$ cat config.mk
export PLATFORM = asap7
export DESIGN_NAME = dmem_port_arbiter
export DESIGN_NICKNAME = d
export VERILOG_FILES = /design/src/rtl/dmem_port_arbiter.sv
export SDC_FILE = /design/constraint.sdc
export NUM_CORES = 1
export LEC_CHECK = 0
export BUFFER_PORTS_ARGS = -buffer_cell BUFx2_ASAP7_75t_R
export CAP_MARGIN = 10
export CELL_PAD_IN_SITES_DETAIL_PLACEMENT = 1
export CELL_PAD_IN_SITES_GLOBAL_PLACEMENT = 1
export CORE_MARGIN = 1.5
export CORE_UTILIZATION = 34
export CORNER = BC
export CTS_BUF_LIST = BUFx4_ASAP7_75t_R
export CTS_CLUSTER_DIAMETER = 20
export DETAILED_ROUTE_END_ITERATION = 8
export GPL_ROUTABILITY_DRIVEN = 0
export PLACE_DENSITY_LB_ADDON = 0.1
export RECOVER_POWER = 25
export SLEW_MARGIN = 5
export SYNTH_ARGS = -nofsm -noshare
export SYNTH_HDL_FRONTEND = slang
export SYNTH_SLANG_ARGS = --single-unit
$ cat constraint.sdc
# times in ps, capacitances in fF
create_clock -name clk -period 224 [get_ports clk]
set_input_delay 11.2 -clock clk [delete_from_list [all_inputs] [get_ports clk]]
set_output_delay 11.2 -clock clk [all_outputs]
set_load 0.5 [all_outputs]
$ cat src/rtl/dmem_port_arbiter.sv
// Purpose: shares one data-memory port between the core (port 0) and the debug/loader (port 1); macro DMEM_ARB_ROUND_ROBIN_EN selects round-robin tie-break, else fixed priority.
// Latency: grant and memory strobe are combinational in IDLE; read data returns with rvalid MEM_LAT+1 cycles after the handshake.
// Backpressure: loser and any port during an outstanding read see ready=0; writes can be accepted every cycle.
module dmem_port_arbiter #(
  parameter int ADDR_W  = 32,
  parameter int DATA_W  = 32,
  parameter int MEM_LAT = 1
) (
  input  logic              clk,
  input  logic              reset_n,
  input  logic              req0_valid,
  input  logic              req0_we,
  input  logic [ADDR_W-1:0] req0_addr,
  input  logic [DATA_W-1:0] req0_wdata,
  output logic              req0_ready,
  output logic              req0_rvalid,
  output logic [DATA_W-1:0] req0_rdata,
  input  logic              req1_valid,
  input  logic              req1_we,
  input  logic [ADDR_W-1:0] req1_addr,
  input  logic [DATA_W-1:0] req1_wdata,
  output logic              req1_ready,
  output logic              req1_rvalid,
  output logic [DATA_W-1:0] req1_rdata,
  output logic              mem_en,
  output logic              mem_we,
  output logic [ADDR_W-1:0] mem_addr,
  output logic [DATA_W-1:0] mem_wdata,
  input  logic [DATA_W-1:0] mem_rdata,
  output logic              busy
);

  typedef enum logic {S_IDLE = 1'b0, S_WAIT = 1'b1} state_t;

  state_t            r_state;
  state_t            w_state_nxt;
  logic [2:0]        r_lat_cnt;
  logic [2:0]        w_lat_cnt_nxt;
  logic              r_owner;
  logic              w_owner_nxt;
  logic              w_rd_done;
  logic              w_grant_any;
  logic              w_win;
  logic              w_sel_we;
  logic [DATA_W-1:0] r_rdata0;
  logic [DATA_W-1:0] r_rdata1;
  logic              r_rvalid0;
  logic              r_rvalid1;

  // A grant is only possible in IDLE; reset_n gating keeps every output at 0 while reset is held.
  assign w_grant_any = reset_n && (r_state == S_IDLE) && (req0_valid || req1_valid);

`ifdef DMEM_ARB_ROUND_ROBIN_EN
  logic r_last_grant;

  // Round-robin winner: on a tie the port not granted last time wins.
  always_comb begin
    if (req0_valid && req1_valid) w_win = ~r_last_grant;
    else                          w_win = req1_valid;
  end

  // Remember the port of every handshake, reads and writes alike.
  always_ff @(posedge clk or negedge reset_n) begin
    if (!reset_n)         r_last_grant <= 1'b1;
    else if (w_grant_any) r_last_grant <= w_win;
  end
`else
  // Fixed priority: port 1 only wins when port 0 is idle.
  assign w_win = ~req0_valid;
`endif

  assign w_sel_we    = w_win ? req1_we : req0_we;
  assign req0_ready  = w_grant_any && !w_win;
  assign req1_ready  = w_grant_any &&  w_win;
  assign mem_en      = w_grant_any;
  assign mem_we      = w_grant_any && w_sel_we;
  assign mem_addr    = w_grant_any ? (w_win ? req1_addr  : req0_addr)  : '0;
  assign mem_wdata   = w_grant_any ? (w_win ? req1_wdata : req0_wdata) : '0;
  assign busy        = (r_state == S_WAIT);
  assign req0_rvalid = r_rvalid0;
  assign req1_rvalid = r_rvalid1;
  assign req0_rdata  = r_rdata0;
  assign req1_rdata  = r_rdata1;

  // Next-state: a read grant parks the FSM in WAIT until the latency counter reaches 1.
  always_comb begin
    w_state_nxt   = r_state;
    w_lat_cnt_nxt = r_lat_cnt;
    w_owner_nxt   = r_owner;
    w_rd_done     = 1'b0;
    case (r_state)
      S_IDLE: begin
        if (w_grant_any && !w_sel_we) begin
          w_state_nxt   = S_WAIT;
          w_lat_cnt_nxt = 3'(MEM_LAT);
          w_owner_nxt   = w_win;
        end
      end
      S_WAIT: begin
        w_lat_cnt_nxt = r_lat_cnt - 3'd1;
        if (r_lat_cnt == 3'd1) begin
          w_state_nxt = S_IDLE;
          w_rd_done   = 1'b1;
        end
      end
      default: w_state_nxt = S_IDLE;
    endcase
  end

  // FSM state, latency counter and read owner registers.
  always_ff @(posedge clk or negedge reset_n) begin
    if (!reset_n) begin
      r_state   <= S_IDLE;
      r_lat_cnt <= 3'd0;
      r_owner   <= 1'b0;
    end else begin
      r_state   <= w_state_nxt;
      r_lat_cnt <= w_lat_cnt_nxt;
      r_owner   <= w_owner_nxt;
    end
  end

  // Capture read data for the owner only; the other port's data and strobe are left alone.
  always_ff @(posedge clk or negedge reset_n) begin
    if (!reset_n) begin
      r_rdata0  <= '0;
      r_rdata1  <= '0;
      r_rvalid0 <= 1'b0;
      r_rvalid1 <= 1'b0;
    end else begin
      r_rvalid0 <= w_rd_done && !r_owner;
      r_rvalid1 <= w_rd_done &&  r_owner;
      if (w_rd_done && !r_owner) r_rdata0 <= mem_rdata;
      if (w_rd_done &&  r_owner) r_rdata1 <= mem_rdata;
    end
  end

endmodule

## After elaboration in Yosys (flattened, before gate mapping)

Cells that the tools add are included.

| storage, ports and cells | value |
|---|---|
| register bits | 71 |
| input port bits | 166 |
| output and inout port bits | 135 |
| logic and storage cells | 36 |

| operators by class | value |
|---|---|
| $add $sub $neg | 1 |
| equal/unequal tests | 2 |
| muxes and demuxes | 12 |
| bitwise gates (word level) | 2 |
| reductions and logical operators | 12 |

Operators by type and width:

| cell | number |
|---|---|
| two-way mux 32 bit | 4 |
| logical AND 1 bit | 8 |
| one-hot mux 3 bit (2 select lines) | 1 |
| two-way mux 1 bit | 5 |
| == test 3 x 1 -> 1 bit, second input constant | 1 |
| two-way mux 3 bit | 1 |
| subtractor 3 x 1 -> 3 bit, second input constant | 1 |
| logical NOT 1 bit | 2 |
| inequality test 2 x 1 -> 1 bit, second input constant | 1 |
| inverter 1 bit | 2 |
| one-hot mux 1 bit (2 select lines) | 1 |
| AND reduction 2 bit | 1 |
| logical OR 1 bit | 1 |

## Depth between registers and ports, before layout

Gate-level depths: netlist of the first run.

| depth | value |
|---|---|
| depth in word-level cells | 6 |
| depth in mapped cells | 7 |
| mapped depth without buffers | 4 |

## Least setup slack after synthesis of the first run

Ideal clock, no wire load.

| timing | value |
|---|---|
| path type | reg2reg |
| from | reg r_lat_cnt[1] |
| to | reg r_rdata1[10], in the netlist req1_rdata[10] |
| setup time | 14.7 ps |
| arrival time | 153.4 ps |
| path slack | 55.9 ps |
| cell stages (with the launch flop) | 6 |
| cells stage by stage | DFFASRHQNx1 -> INVx2 -> OR5x2 -> INVx3 -> BUFx3 -> AO21x1 |

| on the way | value |
|---|---|
| longest elaborated chain between the ends | 4 |

Ends and longest elaborated chain:

| element | RTL line | source |
|---|---|---|
| from (decl) | 37 | `logic [2:0] r_lat_cnt;` |
| from (signal assigned) | 118 | `r_lat_cnt <= w_lat_cnt_nxt;` |
| == test 3 x 1 -> 1 bit | 101 | `if (r_lat_cnt == 3'd1) begin` |
| two-way mux 1 bit | 101 |  |
| two-way mux 1 bit | 91 | `case (r_state)` |
| logical AND 1 bit | 134 | `if (w_rd_done && r_owner) r_rdata1 <= mem_rdata;` |
| to (signal assigned) | 134 |  |
| to (decl) | 46 | `logic [DATA_W-1:0] r_rdata1;` |

Every way passes these cells.
A chain may end at the register's enable or synchronous reset.

## Worst setup path in the final report of the first run

| timing | value |
|---|---|
| from | reg r_state, in the netlist busy |
| to | out mem_wdata[5] |

| on the way | value |
|---|---|
| longest elaborated chain between the ends | 4 |

Ends and longest elaborated chain:

| element | RTL line | source |
|---|---|---|
| from (decl) | 35 | `state_t r_state;` |
| from (signal assigned) | 117 | `r_state <= w_state_nxt;` |
| inverter 1 bit | n/a |  |
| logical AND 1 bit (2 in series) | 51 | `assign w_grant_any = reset_n && (r_state == S_IDLE) && (req0_valid \|\| req1_valid);` |
| two-way mux 32 bit | 78 | `assign mem_wdata = w_grant_any ? (w_win ? req1_wdata : req0_wdata) : '0;` |
| to (decl) | 28 | `output logic [DATA_W-1:0] mem_wdata,` |

Every way passes these cells.

==> results.cfg, run 1 <==
[run_status]
status = finished, final reports clean

[critical_path]
critPathKind = flip-flop to output pin
path_cells = AND2x2 -> OA21x2 -> BUFx3 -> AND2x2 -> BUFx2
cp_top_family = flip-flops
crit_required_ps = 213
crit_fanout = 11
startpoint_type = flip-flop
end_kind = output pin
crit_slowest_cell = DFFASRHQNx1
worst-path-buf-inv = 2
crit_arrival_ps = 197
cp_slowest_stage_delay_ps = 47
r2r_setup_slack_ps = 22
cp_common_cell = AND2x2

[place]
place_area_um2 = 90.13
hpwl_mm = 1.730
preCtsSetupSlack_ps = 38.37
port_buffers = 300
dp.cells = 972

[timing]
fin_skew_ps = 2.824
fin_crit_sh_pct = 93.05
timing.fmax_mhz = 4798
final-setup-viol-count = 0
hold_viol = 0
drv_slew = 0
relSlewSlack_pct = 58.39
setup_tns_ps = 0
period_minus_slack_ps = 208.4
tightest_slew_ps = 133.1
setup_slack_ps = 15.58
rsz0062_at_grt = no

[clock_tree]
clkSlewWorstSetupHoldPaths_ps = 18
tritoncts.num_buffers = 9
cts-root-buf = BUFx4
clock_latency_ps = 46
ctsHtreeMaxLevel = 3
cts_buffer_depth = 2
clock-sinks = 71
tritoncts = done

[synth]
synthArstFlopShare_pct = 100.0
yosys_warnings = 1
synth_area_leaders = DFFASRHQNx1 42%, AND2x2 22%, AO21x1 17%, INVx1 4.9%, NOR2x1 4.5%
synth_common_cells = 162 x AND2x2, 128 x AO21x1, 72 x INVx1
ys_seq_area_share_pct = 41.99
synth_area_um2 = 64.09
synth-adder-area-share_pct = 0
synth_ff_type = DFFASRHQNx1
synth-compound-area-share_pct = 19.06
synth-xor-area-share_pct = 0.5005
synth_cells = 525
avgSynthCellArea_um2 = 0.1221
ys_ff_latch = 71
synth_top_area_share_pct = 41.99
synth_cell_types = 24
synth_comb_area_leader = simple AND/OR/NAND/NOR gates
yosysMostFrequentCell = AND2x2
synth-simple-area-share_pct = 28.23
synth_top_area_cell = DFFASRHQNx1

[floorplan]
start_util_pct = 34.61
die_area_um2 = 279.9
coreArea_um2 = 185.2
die_w_um = 16.73
io_pins = 301
row_count = 50
die_h_um = 16.73

[finish]
fin_cells = 1086
area_delta_synth_final_pct = 54.07
antenna_cells = 0
stdcell_area_um2 = 98.75
final_nets = 1148
drive_gt1_share_pct = 60.95

[routing]
vias = 6298
drtIter0Drc = 135
drt_pass1_iterations = 3
wl_per_cell_um = 2.035
remaining_drc_errors = 0
wl_m3_um = 964
antenna_left = 0
wl_mm = 2.210
via_per_inst = 5.799
route.m4.wl_um = 392
drt-m2-wl_um = 685
top_layer_used = M5

[power]
power.density_nw_per_um2 = 25800
p_leak_nw = 54.62
ir_drop_v = 0.005612

[hold_path]
hp-class = input port to async pin

[job]
drv_cap = 0

[grt]
track_usage_pct = 9.425
grt-ovfl-total = 0
grt_pass1_vias = 6494
grt_pass1_wl_mm = 3.375
grt_start_max_net_pins = 73
==> power breakdown <==
part	switching (W)	internal [W]
clock network	0.000179	0.000111
registers	0.000120	0.000762
logic	0.000541	0.000834
==> worst reg2reg max path, stage delays in order (launching register included) <==
cell and delay [ps]:
DFFASRHQNx1 54, INVx2 9, OR5x2 43, BUFx3 35, AND2x2 30, AO21x1 15
BUFx2 13
==> metal layers <==
layer,global-route usage (%),vias up
M5,4.580,0
M1,-,2459
M7,0,-
M3,17.64,469
M6,0,0
M2,16.16,3204
M4,8.392,166
==> cell families (layout without fill, tap and decap cells) <==
kind of cell              Yosys count  after routing
and+or+nand+nor                   204            204
AOI/OAI and AO/OA                 137            137
buffers and inverters             110            501
DFF                                71             71
xor gates and xnor gates            2              2
other                               1             71
==> layout make-up <==
cell class | count | area, um2
clock buffer | 9 | 0.9185
multi-input combinational | 343 | 30.63
inverter | 75 | 3.353
fill | 1530 | 86.42
timing repair buffer | 411 | 30.44
tap | 100 | 2.916
sequential | 71 | 26.91
clock inverter | 6 | 0.4666
tie | 71 | 3.106
==> worst paths after layout <==
check                          startpoint        endpoint  depth (start not counted)
setup / recovery                     busy    mem_wdata[5]                          5
hold / removal                    reset_n  req1_rdata[19]                          4
setup reg to reg             r_lat_cnt[1]  req1_rdata[18]                          6
hold reg to reg            req1_rdata[26]  req1_rdata[26]                          2
max in group asynchronous         reset_n   req1_rdata[3]                          4
min in group clk                  req0_we    r_lat_cnt[0]                          4
==> stage by stage <==
stage | util, % | power, W | hold WS [ps]
finish | 53.33 | 0.002548 | 0.8267
CTS | 53.05 | 0.002558 | 0.009805
detailed placement | 48.68 | 0.002183 | 27.53
floorplan | - | 0.001726 | -5.704
global placement | 48.68 | 0.002162 | 27.20
global route | 53.33 | 0.002654 | 0.04279
==> sequential cells by signal (all words and copies together) (netlist names) <==
signal	flops
req0_rdata	32
req1_rvalid	1
busy	1
r_lat_cnt	3
req0_rvalid	1
r_owner	1
req1_rdata	32
==> layout by cell type (no fill, tap or decap) <==
| cell | count |
|---|---|
| AND2x2 | 162 |
| AND3x1 | 4 |
| OR2x2 | 1 |
| AO22x1 | 1 |
| NAND2x1 | 2 |
| INVx4 | 1 |
| BUFx2 | 398 |
| AO21x1 | 128 |
| BUFx6f | 5 |
| XOR2x2 | 1 |
| INVx5 | 1 |
| AO221x1 | 1 |
| OR5x2 | 1 |
| BUFx3 | 8 |
| INVx3 | 5 |
| TIEHIx1 | 71 |
| INVx2 | 2 |
| XNOR2x2 | 1 |
| NOR2x1 | 33 |
| OA21x2 | 5 |
| AND5x2 | 1 |
| AOI21x1 | 1 |
| DFFASRHQNx1 | 71 |
| BUFx4 | 9 |
| OAI21x1 | 1 |
| INVx1 | 72 |
==> repair_timing <==
action | CTS | global route
setup buffers | 0 | 1
endpoints found under the setup margin | 0 | 52
hold buffers | 92 | 6
endpoints found under the hold margin | 138 | 7
gates resized for setup | 0 | 0
Power figures use the tool's default switching activity.
==> inputs of run 2 (changes only) <==
--- a/config.mk
+++ b/config.mk
@@ -9,6 +9,7 @@
 export CAP_MARGIN = 10
 export CELL_PAD_IN_SITES_DETAIL_PLACEMENT = 1
 export CELL_PAD_IN_SITES_GLOBAL_PLACEMENT = 1
+export CORE_ASPECT_RATIO = 1.4
 export CORE_MARGIN = 1.5
 export CORE_UTILIZATION = 34
 export CORNER = BC
==> run 2 against run 1 <==
Net effect:
- clock skew is 0.37 ps lower
- register-to-register slack better by 8 ps
- non-clock buffer count stayed put
- utilization is 0.56 points higher
- die area is 0.41% higher
- flip-flop and latch count stayed put
- worst hold slack better by 0.31 ps
- critical endpoint is now mem_addr[22]
- largest cell class unchanged
==> results.cfg, run 2 (synthesis gave the netlist of run 1 again) <==
[timing]
fin_skew_ps = 2.452
hold_viol = 0
fin_crit_sh_pct = 97.77
rsz0062_at_grt = no
timing.fmax_mhz = 4566
period_minus_slack_ps = 219.0
setup_tns_ps = 0
setup_slack_ps = 5.002
final-setup-viol-count = 0
tightest_slew_ps = 230.1
relSlewSlack_pct = 28.10
drv_slew = 0

[critical_path]
path_cells = AND2x2 -> OA21x2 -> BUFx3 -> AND2x2 -> BUFx2
startpoint_type = flip-flop
critPathLaunch = busy
crit_required_ps = 213
r2r_setup_slack_ps = 30
cp_common_cell = AND2x2
end_kind = output pin
cp_slowest_stage_delay_ps = 44
crit_slowest_cell = DFFASRHQNx1
crit_arrival_ps = 208
critPathKind = flip-flop to output pin
crit_fanout = 32
reg2reg_from = r_lat_cnt[1]

[floorplan]
io_pins = 301
die_w_um = 14.60
start_util_pct = 34.82
row_count = 59
die_area_um2 = 281.0
coreArea_um2 = 184.1
die_h_um = 19.24

[grt]
grt_pass1_wl_mm = 3.426
grt_start_max_net_pins = 73
track_usage_pct = 9.600
grt-ovfl-total = 0
grt_pass1_vias = 6532

[hold_path]
hp-class = input port to flip-flop
min-delay-start = mem_rdata[20]

[finish]
drive_gt1_share_pct = 60.99
final_nets = 1148
mostFrequentLayoutCells = 399 x BUFx2, 162 x AND2x2, 128 x AO21x1
stdcell_area_um2 = 99.20
area_delta_synth_final_pct = 54.78
final_common_cell = BUFx2
antenna_cells = 0

[clock_tree]
cts-root-buf = BUFx4
clock_latency_ps = 46
tritoncts.num_buffers = 9
clock-sinks = 71
clkSlewWorstSetupHoldPaths_ps = 18
tritoncts = done
cts_buffer_depth = 2
ctsHtreeMaxLevel = 3

[routing]
drt_pass1_iterations = 4
remaining_drc_errors = 0
wl_per_cell_um = 2.049
drtIter0Drc = 123
via_per_inst = 5.681
wl_mm = 2.264
antenna_left = 0
vias = 6278

[power]
power.density_nw_per_um2 = 25770
p_leak_nw = 54.60
ir_drop_v = 0.004856

[job]
drv_cap = 0

[run_status]
status = finished, final reports clean

[place]
hpwl_mm = 1.788
place_area_um2 = 90.48
port_buffers = 300
preCtsSetupSlack_ps = 33.07
[run 2: power by group]
group	switching, W	internal (W)	total, W
logic	0.000544	0.000834	0.00138
clock network	0.000176	0.000120	0.000296
registers	0.000119	0.000763	0.000882
[run 2: final cells by class]
cell class              instances  area [um2]
multi-input cells             343       30.63
tie cells                      71       3.106
flip-flops and latches         71       26.91
repair buffers                411       30.28
well taps                     118       3.441
inverters                      75       3.353
clock inverters                 6      0.4520
clock buffers                  10       1.021
fillers                      1525       84.88
[run 2: path summary, 6_finish.rpt]
path                            cells after the start             end
worst min register to register                      2  req0_rdata[26]
max in group asynchronous                           2  req0_rdata[16]
min in group asynchronous                           2    r_lat_cnt[0]
worst max register to register                      6   req1_rdata[0]
worst min-delay path                                4  req1_rdata[20]
worst max-delay path                                5    mem_addr[22]
[run 2: what timing repair did]
action,CTS,global route
setup endpoints to repair,66,18
hold buffers,89,9
gates resized for setup,0,1
hold endpoints to repair,67,11
setup buffers,1,0
pin swaps,0,0
[run 2: per-stage QoR]
step | utilization [%] | hold slack, ps | total power, W | instances
after detailed placement | 49.15 | 27.55 | 0.002179 | 990
after floorplan | - | -5.704 | 0.001726 | 595
final | 53.89 | 1.138 | 0.002556 | 1105
after global placement | 49.15 | 27.31 | 0.002155 | 990
after CTS | 53.52 | 0.005468 | 0.002571 | 1096
after global routing | 53.89 | -0.3697 | 0.002661 | 1105
[run 2: worst max-delay path: cells and delay by family (launching register included)]
kind	cells	cell delay, ps
AND/OR/NAND/NOR	2	50
flip-flops	1	44
buffers and inverters	2	40
AO/OA/AOI/OAI	1	16
[run 2: routing by layer]
metal  vias up  routed length [um]  global-route usage (%)
M5           2                 168                   4.600
M6           0                   0                       0
M2        3191                 711                   16.52
M3         480                 975                   17.93
M1        2460                   -                       -
M7           -                   0                       0
M4         145                 409                   8.782
==> inputs of run 3 (changes only) <==
--- a/config.mk
+++ b/config.mk
@@ -18,7 +18,7 @@
 export DETAILED_ROUTE_END_ITERATION = 8
 export GPL_ROUTABILITY_DRIVEN = 0
 export PLACE_DENSITY_LB_ADDON = 0.1
-export RECOVER_POWER = 25
+export RECOVER_POWER = 50
 export SLEW_MARGIN = 5
 export SYNTH_ARGS = -nofsm -noshare
 export SYNTH_HDL_FRONTEND = slang
==> constraint.sdc (replaced) <==
# times in ps, capacitances in fF
create_clock -name clk -period 240 [get_ports clk]
set_input_delay 12 -clock clk [delete_from_list [all_inputs] [get_ports clk]]
set_output_delay 12 -clock clk [all_outputs]
set_load 0.5 [all_outputs]
==> run 3 against run 2 <==
Net effect:
- via count fell by 2.6%
- non-clock buffer count is 19 lower
- die area did not move
- critical path depth unchanged
- clock power down 10%
- first-iteration DRC count up 18%
- critical endpoint is now mem_addr[5]
==> results.cfg, run 3 (synthesis gave the netlist of run 1 again) <==
[run_status]
status = finished, final reports clean

[finish]
antenna_cells = 0
final_util_pct = 53.09
multi_input_area_um2 = 30.63
drive_gt1_share_pct = 60.08
fin_cells = 1085
mostFrequentLayoutCells = 383 x BUFx2, 162 x AND2x2, 128 x AO21x1
stdcell_area_um2 = 97.73
seq_area_um2 = 26.91
final_nets = 1129
area_delta_synth_final_pct = 52.48
fill_cells = 1514
final_common_cell = BUFx2

[critical_path]
reg2reg_from = busy
crit_arrival_ps = 208
startpoint_type = flip-flop
critPathLaunch = busy
cp_slowest_stage_delay_ps = 45
cp_top_family = simple AND/OR/NAND/NOR gates
crit_slowest_cell = DFFASRHQNx1
path_cells = AND2x2 -> OA21x2 -> BUFx3 -> AND2x2 -> BUFx2
worst-path-buf-inv = 2
crit_fanout = 36
end_kind = output pin
cp_common_cell = AND2x2
critPathKind = flip-flop to output pin
crit_required_ps = 228

[timing]
final-setup-viol-count = 0
fin_skew_ps = 2.608
relSlewSlack_pct = 29.95
fin_crit_sh_pct = 91.67
drv_slew = 0
hold_viol = 0
period_minus_slack_ps = 220.0
tightest_slew_ps = 224.2
rsz0062_at_grt = no
setup_tns_ps = 0
timing.fmax_mhz = 4545

[floorplan]
die_area_um2 = 281.0
coreArea_um2 = 184.1
start_util_pct = 34.82
row_count = 59
die_h_um = 19.24
die_w_um = 14.60
io_pins = 301

[hold_path]
hp-class = input port to flip-flop
min-delay-start = mem_rdata[20]

[power]
power_w = 0.002314
switching_power_w = 0.0007598
pwr-share-seq_pct = 35.5
power.density_nw_per_um2 = 23680
p_clk_share_pct = 11.5
p_leak_nw = 53.68
ir_drop_v = 0.004711
combPwrFrac_pct = 53.0
switching_share_pct = 32.83
internal-power_w = 0.001555

[place]
dp.cells = 988
place_area_um2 = 90.43
port_buffers = 300
hpwl_mm = 1.776

[routing]
wl_per_cell_um = 2.018
drtIter0Drc = 145
antenna_left = 0
remaining_drc_errors = 0
via_per_inst = 5.636
vias = 6115
wl_mm = 2.189
drt_pass1_iterations = 4

[clock_tree]
cts_buffer_depth = 2
ctsHtreeMaxLevel = 3
tritoncts.num_buffers = 9
clock_latency_ps = 46
tritoncts = done
cts-root-buf = BUFx4
clock-sinks = 71
clkSlewWorstSetupHoldPaths_ps = 19

[grt]
grt_pass1_vias = 6458
grt_start_max_net_pins = 68
grt-ovfl-total = 0
track_usage_pct = 9.340
grt_pass1_wl_mm = 3.318

[job]
drv_cap = 0
## run 3: changes by cell type in the layout (fill, tap and decap cells not counted), sizes merged
cell and change:
BUF -20
## run 3: routing by layer
metal | global-route usage [%] | vias to the layer above | routed length [um]
M1 | - | 2421 | -
M2 | 15.35 | 3084 | 644
M3 | 17.66 | 458 | 960
M4 | 9.376 | 144 | 424
M5 | 4.121 | 6 | 159
M6 | 0 | 2 | 0
M7 | 0 | - | 0
## run 3: power by group through the flow
stage	clock network (W)	logic (W)	registers (W)
global route	0.000281	0.00130	0.000832
floorplan	0	0.000791	0.000820
detailed placement	0	0.00119	0.000842
global placement	0	0.00117	0.000837
finish	0.000265	0.00123	0.000822
CTS	0.000270	0.00125	0.000823
## run 3: final cells by class
type / count / share of cell area (%)
Clock inverter: 6 / 0.4625
Tap cell: 118 / 3.521
Timing Repair Buffer: 392 / 29.61
Inverter: 75 / 3.401
Sequential cell: 71 / 27.54
Clock buffer: 9 / 0.9399
Multi-Input combinational cell: 343 / 31.34
Tie cell: 71 / 3.178
## run 3: final timing paths
kind / endpoint / slack, ps / cells after the start
max in group asynchronous: r_owner / 143 / 4
hold reg to reg: req0_rdata[26] / 50 / 2
setup / recovery: mem_addr[5] / 20 / 5
setup reg to reg: req0_rdata[13] / 29 / 6
hold / removal: req0_rdata[20] / 1 / 4
min in group asynchronous: req0_rdata[18] / 4 / 4
## run 3: through the flow
stage               hold slack, ps  setup WS [ps]
finish                       1.346          19.98
global route               0.03884          11.29
CTS                       0.001027          20.09
detailed placement           15.65          38.31
global placement             15.68          42.95
floorplan                   -4.904          71.88
## run 3: repair_timing
item,in CTS,in global routing
resized for setup,0,0
setup endpoints to repair,65,0
setup buffers,1,0
hold buffers,78,3
hold endpoints to repair,77,4
## run 3: worst register-to-register path, stage delays in order (launching register included)
cell         delay (ps)
DFFASRHQNx1          45
BUFx2                24
INVx1                17
AND5x2               51
BUFx6f               28
AO21x1               23
BUFx2                13
